--- src/rtl/button_conditioner.sv ---
// Conditions five raw front-panel inputs: synchronises, debounces on a 1 kHz tick,
// makes start/stop/increment pulses and auto-repeats the increment buttons.
module button_conditioner #(
  parameter int unsigned DEBOUNCE_MS     = 10,
  parameter int unsigned REPEAT_DELAY_MS = 500,
  parameter int unsigned REPEAT_RATE_MS  = 100
) (
  input  logic clk,
  input  logic rst_n,
  input  logic clk1k,
  input  logic en,
  input  logic start_btn,
  input  logic stop_btn,
  input  logic softrst_sw,
  input  logic inc_min_btn,
  input  logic inc_sec_btn,
  output logic start,
  output logic stop,
  output logic softrst,
  output logic inc_min,
  output logic inc_sec
);

  localparam int unsigned ChStart = 0;
  localparam int unsigned ChStop  = 1;
  localparam int unsigned ChSoft  = 2;
  localparam int unsigned ChMin   = 3;
  localparam int unsigned ChSec   = 4;

  localparam logic [3:0] DbLimit   = DEBOUNCE_MS[3:0];
  localparam logic [9:0] DelayLoad = REPEAT_DELAY_MS[9:0];
  localparam logic [9:0] RateLoad  = REPEAT_RATE_MS[9:0];

  typedef enum logic [1:0] {StIdle, StDelay, StRepeat} rep_state_e;

  // clk1k: two sync flops plus one history flop for edge detection
  logic [2:0] ck_q;
  logic       tick;
  assign tick = ck_q[1] & ~ck_q[2];

  logic [4:0] raw;
  logic [4:0] sync1_q, sync2_q;
  logic [4:0] stable_q, stable_d;
  logic [3:0] db_cnt_q [5];
  logic [3:0] db_cnt_d [5];

  assign raw = {inc_sec_btn, inc_min_btn, softrst_sw, stop_btn, start_btn};

  always_comb begin
    stable_d = stable_q;
    for (int i = 0; i < 5; i++) begin
      db_cnt_d[i] = db_cnt_q[i];
      if (sync2_q[i] == stable_q[i]) begin
        db_cnt_d[i] = '0;
      end else if (tick) begin
        if (db_cnt_q[i] + 4'd1 == DbLimit) begin
          stable_d[i] = sync2_q[i];
          db_cnt_d[i] = '0;
        end else begin
          db_cnt_d[i] = db_cnt_q[i] + 4'd1;
        end
      end
    end
  end

  // Edge detection on the pulse-producing channels: {sec, min, stop, start}
  logic [3:0] edge_cur, edge_prev_q, rise;
  assign edge_cur = {stable_q[ChSec], stable_q[ChMin], stable_q[ChStop], stable_q[ChStart]};
  assign rise     = edge_cur & ~edge_prev_q;

  rep_state_e state_q [2];
  rep_state_e state_d [2];
  logic [9:0] rep_cnt_q [2];
  logic [9:0] rep_cnt_d [2];
  logic [1:0] inc_pulse;

  always_comb begin
    for (int i = 0; i < 2; i++) begin
      state_d[i]   = state_q[i];
      rep_cnt_d[i] = rep_cnt_q[i];
      inc_pulse[i] = 1'b0;
      if (edge_prev_q[2+i] && !edge_cur[2+i]) begin
        state_d[i]   = StIdle;
        rep_cnt_d[i] = '0;
      end else begin
        unique case (state_q[i])
          StIdle: begin
            if (rise[2+i]) begin
              inc_pulse[i] = 1'b1;
              rep_cnt_d[i] = DelayLoad;
              state_d[i]   = StDelay;
            end
          end
          StDelay, StRepeat: begin
            if (tick) begin
              // Counter hits zero on this tick: pulse and reload the repeat interval
              if (rep_cnt_q[i] == 10'd1) begin
                inc_pulse[i] = 1'b1;
                rep_cnt_d[i] = RateLoad;
                state_d[i]   = StRepeat;
              end else begin
                rep_cnt_d[i] = rep_cnt_q[i] - 10'd1;
              end
            end
          end
          default: state_d[i] = StIdle;
        endcase
      end
    end
  end

  logic start_q, stop_q, inc_min_q, inc_sec_q;
  logic start_d, stop_d, inc_min_d, inc_sec_d;

  always_comb begin
    stop_d    = en & rise[1];
    start_d   = en & rise[0] & ~rise[1];
    inc_min_d = en & inc_pulse[0];
    inc_sec_d = en & inc_pulse[1];
  end

  always_ff @(posedge clk or negedge rst_n) begin
    if (!rst_n) begin
      ck_q        <= '0;
      sync1_q     <= '0;
      sync2_q     <= '0;
      stable_q    <= '0;
      edge_prev_q <= '0;
      for (int i = 0; i < 5; i++) db_cnt_q[i] <= '0;
      for (int i = 0; i < 2; i++) begin
        state_q[i]   <= StIdle;
        rep_cnt_q[i] <= '0;
      end
      start_q   <= 1'b0;
      stop_q    <= 1'b0;
      inc_min_q <= 1'b0;
      inc_sec_q <= 1'b0;
    end else begin
      ck_q        <= {ck_q[1:0], clk1k};
      sync1_q     <= raw;
      sync2_q     <= sync1_q;
      stable_q    <= stable_d;
      edge_prev_q <= edge_cur;
      for (int i = 0; i < 5; i++) db_cnt_q[i] <= db_cnt_d[i];
      for (int i = 0; i < 2; i++) begin
        state_q[i]   <= state_d[i];
        rep_cnt_q[i] <= rep_cnt_d[i];
      end
      start_q   <= start_d;
      stop_q    <= stop_d;
      inc_min_q <= inc_min_d;
      inc_sec_q <= inc_sec_d;
    end
  end

  assign start   = start_q;
  assign stop    = stop_q;
  assign inc_min = inc_min_q;
  assign inc_sec = inc_sec_q;
  assign softrst = stable_q[ChSoft];

endmodule

--- config.mk ---
export PLATFORM = asap7
export DESIGN_NAME = button_conditioner
export DESIGN_NICKNAME = d
export VERILOG_FILES = /design/src/rtl/button_conditioner.sv
export SDC_FILE = /design/constraint.sdc
export NUM_CORES = 1
export LEC_CHECK = 0
export ABC_AREA = 1
export BUFFER_PORTS_ARGS = -buffer_cell BUFx2_ASAP7_75t_R
export CAP_MARGIN = 20
export CELL_PAD_IN_SITES_DETAIL_PLACEMENT = 1
export CELL_PAD_IN_SITES_GLOBAL_PLACEMENT = 1
export CORE_ASPECT_RATIO = 0.75
export CORE_MARGIN = 0.5
export CORE_UTILIZATION = 55
export CORNER = BC
export DETAILED_ROUTE_END_ITERATION = 6
export GPL_ROUTABILITY_DRIVEN = 0
export PLACE_DENSITY = 0.9
export SETUP_SLACK_MARGIN = 40.0
export SYNTH_ARGS = -nofsm -noshare
export SYNTH_HDL_FRONTEND = slang
export SYNTH_SLANG_ARGS = --single-unit
export TNS_END_PERCENT = 20
--- constraint.sdc ---
# times in ps, capacitances in fF
create_clock -name clk -period 490 [get_ports clk]
set_input_delay 49 -clock clk [delete_from_list [all_inputs] [get_ports clk]]
set_output_delay 49 -clock clk [all_outputs]
set_load 10 [all_outputs]
==> metrics.cfg, run 1 <==
[outcome]
outcome=completed

[placement]
hpwl_um=767
io_buffers=13
dp.cells=571
dp_slack_ps=241
placedInstanceArea_um2=65.4

[setup_path]
r2r_cells=7
worstPathRequired_ps=525
crit_fanout=11
timing.rr.start=stable_q[4]$_DFFE_PN0P_
rr_endpoint=rep_cnt_q[4]$_DFFE_PN0P_
arrival_ps=288
crit_path_start_kind=flip-flop
endpoint_kind=flip-flop
path_class=flip-flop to flip-flop
rrSetupSlack_ps=237

[clock_network]
cts.path.max_buffers=2
clk_pin_slew_ps=17
clock_latency_ps=47
cts_resized=0
root_buffer=BUFx4
cts_setup_buffers=0
clock_sink_count=70
numCtsBuffers=9
cts_tree=built
htree_num_levels=3

[sta]
clock_skew_ps=2.93
period_needed_ps=253
slew_headroom=0.648
final_max_slew_viol_count=0
setup_violations=0
period_share=0.516
hold_viol=0
fmax_mhz=3960
holdWs_ps=10.7
setup-tns-final_ps=0
grt_setup_unrepaired=false
setup_ws_ps=237
worst_slew_pin_slew_ps=113

[power]
p_leak_nw=31.9
p_per_area_nw_per_um2=11800
peakVddDrop_mv=2.91

[cells_and_area]
layout.cells.non_filler=594
num-nets-final=532
area_growth_pct=13.0
final_area_um2=67.9
layout-drive-gt1-share=0.188
diodes=0
nFillCells=815

[min_path]
whs_endpoint=ck_q[0]$_DFF_PN0_
hp-start=clk1k
hold_path_class=primary input to flip-flop
min_delay_path_depth=2

[global_routing]
gr-usage-m2=0.247
use_m4=0.0284
first_global_vias=3804
grt_pass1_wl_um=1750
grt_usage=0.107
grt_max_degree=71
gr-usage-m3=0.219
busiest_layer=M2
grt_overflow=0

[route]
via_per_inst=6.40
m2_length_um=412
first_iter_violations=60
m4_length_um=66
wl_m3_um=544
postRouteAntennaNets=0
wl_per_cell_um=1.74
vias=3801
routed_wl_um=1030
first_pass_iters=4
drc_errors=0

[yosys]
syn_area_um2=60.1
synth.avg_cell_area_um2=0.140
syn-instance-count=430
yosys_warnings=1
seq_area_frac_synth=0.441
synth_cell_types=28
synth_seq_cells=70

[floorplanning]
rows=33
start_util=0.563
die_w_um=13.1
die_y_um=10.1
core_area_um2=107
io_pins=14
dieArea_um2=131

[job]
maxCapViolCount=0

power by group:
group | internal [mW] | switching (mW)
clock network | 0.0745 | 0.0807
logic | 0.144 | 0.250
registers | 0.209 | 0.0457
cells in the mapped netlist:
cell type | instances | area share
NOR2x1 | 32 | 0.047
AND4x1 | 6 | 0.010
TIEHIx1 | 1 | 0.00073
NAND3x1 | 4 | 0.011
NOR2x2 | 2 | 0.0049
INVx3 | 1 | 0.0012
AOI21x1 | 20 | 0.039
OR4x1 | 1 | 0.0017
AOI211x1 | 1 | 0.0029
NOR3x1 | 6 | 0.016
DFFASRHQNx1 | 70 | 0.44
BUFx2 | 3 | 0.0036
XNOR2x2 | 2 | 0.0053
OAI21x1 | 58 | 0.11
OAI22x1 | 4 | 0.0097
NAND2x1 | 51 | 0.074
XOR2x2 | 15 | 0.040
AND3x1 | 14 | 0.020
AO21x1 | 14 | 0.020
NAND2x2 | 9 | 0.022
AND2x2 | 14 | 0.020
INVx1 | 76 | 0.055
BUFx3 | 4 | 0.0058
OR2x2 | 4 | 0.0058
AO22x1 | 2 | 0.0044
OA211x2 | 4 | 0.0078
INVx2 | 4 | 0.0039
OA21x2 | 8 | 0.014
final cells by class:
type	count	area [um^2]	share of cell area
Clock inverter	4	0.350	0.00515
Sequential cell	70	26.5	0.391
Clock buffer	12	1.40	0.0206
Tie cell	70	3.06	0.0451
Timing Repair Buffer	20	1.71	0.0251
Multi-Input combinational cell	271	29.3	0.432
Tap cell	66	1.92	0.0283
Inverter	81	3.63	0.0534
per-layer routing:
metal  up-vias  share of wire
M1        1480              -
M2        2159           0.40
M3         144           0.53
M4          18          0.064
M5           0          0.012
M6           0              0
M7           -              0
critical path, stage by stage (launching register included):
cell	delay, ps
DFFASRHQNx1	58
NAND2x2	37
INVx2	17
NOR3x1	48
INVx1	21
NAND2x2	34
NAND2x2	12
NAND2x2	10
layout by cell type (no fill, tap or decap), types with 2 or more instances in the layout:
master       netlist  routed
AO22x1             2       2
AOI21x1           20      20
OA211x2            4       4
XOR2x2            15      15
TIEHIx1            1      70
OA21x2             8       8
DFFASRHQNx1       70      70
AND2x2            14      14
AND3x1            14      14
OR2x2              4       4
BUFx4              0       9
NAND2x2            9       9
OAI22x1            4       4
INVx2              4       4
INVx5              0       2
INVx1             76      76
AO21x1            14      14
NOR2x2             2       2
AND4x1             6       6
BUFx2              3      20
XNOR2x2            2       2
INVx3              1       3
NAND2x1           51      51
OAI21x1           58      58
NOR2x1            32      32
NAND3x1            4       4
NOR3x1             6       6
flip-flops by register name, indices dropped and copies added (netlist names):
register	cells
inc_min	1
inc_sec	1
sync2_q	5
ck_q	3
edge_prev_q	4
rep_cnt_q	20
stable_q	5
db_cnt_q	20
start	1
state_q	4
sync1_q	5
stop	1
worst max-delay path by stage:
stage	start	end	slack, ps
floorplan	stable_q[4]$_DFFE_PN0P_	rep_cnt_q[4]$_DFFE_PN0P_	303
global placement	stable_q[4]$_DFFE_PN0P_	rep_cnt_q[4]$_DFFE_PN0P_	248
detailed placement	stable_q[4]$_DFFE_PN0P_	rep_cnt_q[4]$_DFFE_PN0P_	241
CTS	stable_q[4]$_DFFE_PN0P_	rep_cnt_q[4]$_DFFE_PN0P_	238
global route	stable_q[4]$_DFFE_PN0P_	rep_cnt_q[4]$_DFFE_PN0P_	230
finish	stable_q[4]$_DFFE_PN0P_	rep_cnt_q[4]$_DFFE_PN0P_	237
per-stage QoR:
step | utilization | power [mW]
6_report | 0.636 | 0.803
3_3_place_gp | 0.613 | 0.641
3_5_place_dp | 0.613 | 0.650
4_1_cts | 0.633 | 0.805
5_1_grt | 0.636 | 0.833
2_1_floorplan | - | 0.610
logic make-up after synthesis:
group / synth area share
compound gates: 0.210
xor+xnor: 0.0454
other cells: 0.000728
flops: 0.441
buf+inv: 0.0699
simple gates: 0.233
repair_timing:
action                                  CTS  global route
endpoints found under the setup margin    0             0
endpoints found under the hold margin     6             0
hold buffers                              6             0
Power figures use the tool's default switching activity.
==> inputs of run 2 (changes only) <==
- CORE_UTILIZATION: 55 -> 51
- PLACE_DENSITY: 0.9 -> 0.85
- clock period: 490 -> 260 ps (I/O delays scaled with it)
==> run 2 against run 1 <==
Critical path depth down 2. Sequential power rose by 88%. Utilization down 3.0 points. Final cell count is 3.7% higher. First-iteration DRC count rose by 98%. Register-to-register slack got worse by 180 ps. Clock skew is 0.18 ps higher. Total power grew 88%. Die area up 7.2%. Via count is 3.5% higher. Sequential cell count unchanged.
==> metrics.cfg, run 2 (same netlist as run 1, synthesis figures left out) <==
[route]
via_per_inst=6.39  ; -0.20%
drc_errors=0  ; unchanged
first_iter_violations=119  ; +98%
wl_per_cell_um=1.66  ; -4.4%
postRouteAntennaNets=0  ; unchanged
routed_wl_um=1030  ; -0.87%
vias=3934  ; +3.5%
first_pass_iters=4  ; unchanged

[sta]
clock_skew_ps=3.11  ; +0.180 ps
worst_slew_pin_slew_ps=93.3  ; -19.5 ps
grt_setup_unrepaired=false
period_share=0.781  ; +0.265
final_max_slew_viol_count=0  ; unchanged
setup_violations=0  ; unchanged
period_needed_ps=203  ; -49.8 ps
fmax_mhz=4930  ; +25%
setup-tns-final_ps=0  ; unchanged
slew_headroom=0.709  ; +0.0608
hold_viol=0  ; unchanged

[power]
p_per_area_nw_per_um2=21800  ; +85%
power_switching_mw=0.697  ; +85%
pwr-share-clk=0.194  ; about the same
p_leak_nw=32.8  ; +2.7%
combPwrFrac=0.490  ; about the same
p_int_mw=0.815  ; +91%
p_seq_frac=0.316  ; about the same
p_sw_frac=0.461  ; -0.00761
peakVddDrop_mv=6.27  ; +120%

[cells_and_area]
diodes=0  ; unchanged
layout-drive-gt1-share=0.217  ; +0.0297
seq_area_um2=26.5  ; unchanged
num-nets-final=552  ; +3.8%
final_common_cell=INVx1
area_growth_pct=15.4
largest_registers=db_cnt_q: 20 flops, rep_cnt_q: 20 flops
final_cell_mix=76 x INVx1, 70 x DFFASRHQNx1, 70 x TIEHIx1
multiInputGateArea_um2=29.3  ; unchanged
nFillCells=860  ; +5.5%
utilization=0.606  ; -0.0304

[placement]
io_buffers=13  ; unchanged
hpwl_um=740  ; -3.5%

[clock_network]
clock_sink_count=70  ; unchanged
cts_tree=built
clock_latency_ps=47  ; about the same
cts.path.max_buffers=2  ; unchanged
cts_resized=0  ; unchanged
numCtsBuffers=9  ; unchanged
htree_num_levels=3  ; unchanged
clk_pin_slew_ps=17  ; about the same
cts_setup_buffers=0  ; unchanged
root_buffer=BUFx4

[setup_path]
rrSetupSlack_ps=57  ; -180 ps
arrival_ps=237  ; -50 ps
crit_fanout=11  ; unchanged
timing.rr.start=state_q[2]$_DFFE_PN0P_
worstPathRequired_ps=295  ; -231 ps
endpoint_kind=flip-flop
r2r_cells=5  ; -2
path_class=flip-flop to flip-flop
crit_path_start_kind=flip-flop
rr_endpoint=state_q[2]$_DFFE_PN0P_

[global_routing]
grt_usage=0.0976  ; -0.00904
first_global_vias=3826  ; +0.58%
grt_max_degree=47  ; -34%
grt_overflow=0  ; unchanged
grt_pass1_wl_um=1760  ; +0.63%

[floorplanning]
die_y_um=10.4  ; +3.5%
die_w_um=13.5  ; +3.6%
dieArea_um2=141  ; +7.2%
io_pins=14  ; unchanged
core_area_um2=115  ; +7.2%
start_util=0.525  ; -0.0378
rows=34  ; +3.0%

[outcome]
outcome=completed

[min_path]
hold_path_class=primary input to flip-flop
whs_endpoint=inc_min$_DFF_PN0_
min_delay_path_depth=3  ; +1
hp-start=en

[job]
maxCapViolCount=0  ; unchanged

-- run 2: changes by cell type in the layout (fill, tap and decap cells not counted), moves of 2 or more --
cell | before | now
INVx5 | 2 | 0
BUFx8 | 1 | 3
INVx4 | 0 | 2
INVx3 | 3 | 1
BUFx3 | 0 | 4
BUFx2 | 20 | 37
-- run 2: final cells by class --
| cell class | count | area share |
|---|---|---|
| clock buffers | 14 | 0.0229 |
| clock inverters | 2 | 0.00252 |
| inverters | 81 | 0.0523 |
| multi-input cells | 271 | 0.423 |
| flip-flops and latches | 70 | 0.383 |
| well taps | 68 | 0.0286 |
| tie cells | 70 | 0.0441 |
| repair buffers | 40 | 0.0439 |
-- run 2: what timing repair did --
item                       4_1_cts  5_1_grt
hold buffers                    21        1
setup endpoints to repair        0        0
hold endpoints to repair        34        1
-- run 2: layer usage --
metal	global-route usage	wire [um]
M5	0.0221	14
M6	0	0
M4	0.0258	59
M3	0.205	542
M7	0	0
M2	0.225	409
-- run 2: critical path, cell delays in order, from the launching register on --
cell and delay [ps]:
DFFASRHQNx1 56, XOR2x2 42, NAND2x1 16, OAI22x1 46, NOR2x1 18, OAI21x1 11
-- run 2: metrics by stage --
stage                     hold WS [ps]  cells  cell area [um^2]  worst slack (ps)  power (mW)
final                             8.59    616              69.4              57.0        1.51
after global routing              6.73    616              69.4              48.5        1.57
after CTS                        0.329    615              69.3              58.0        1.52
after detailed placement          27.1    578              66.0              59.5        1.22
after global placement            27.0    578              66.0              62.2        1.21
after floorplan                   9.10    499              63.1              72.5        1.15
-- run 2: how the worst max path moves through the flow --
stage / start / end / slack (ps) / depth (start not counted)
after detailed placement: stable_q[4]$_DFFE_PN0P_ / rep_cnt_q[4]$_DFFE_PN0P_ / 59 / 7
after global routing: stable_q[3]$_DFFE_PN0P_ / rep_cnt_q[14]$_DFFE_PN0P_ / 48 / 7
after floorplan: stable_q[4]$_DFFE_PN0P_ / rep_cnt_q[4]$_DFFE_PN0P_ / 73 / 7
final: state_q[2]$_DFFE_PN0P_ / state_q[2]$_DFFE_PN0P_ / 57 / 5
after CTS: stable_q[4]$_DFFE_PN0P_ / rep_cnt_q[4]$_DFFE_PN0P_ / 58 / 7
after global placement: state_q[2]$_DFFE_PN0P_ / state_q[2]$_DFFE_PN0P_ / 62 / 5
-- run 2: power by group through the flow --
| stage | logic (mW) | clock network (mW) | registers, mW |
|---|---|---|---|
| after global placement | 0.725 | 0 | 0.484 |
| after CTS | 0.744 | 0.298 | 0.478 |
| final | 0.741 | 0.293 | 0.478 |
| after floorplan | 0.674 | 0 | 0.476 |
| after detailed placement | 0.736 | 0 | 0.486 |
| after global routing | 0.778 | 0.310 | 0.484 |
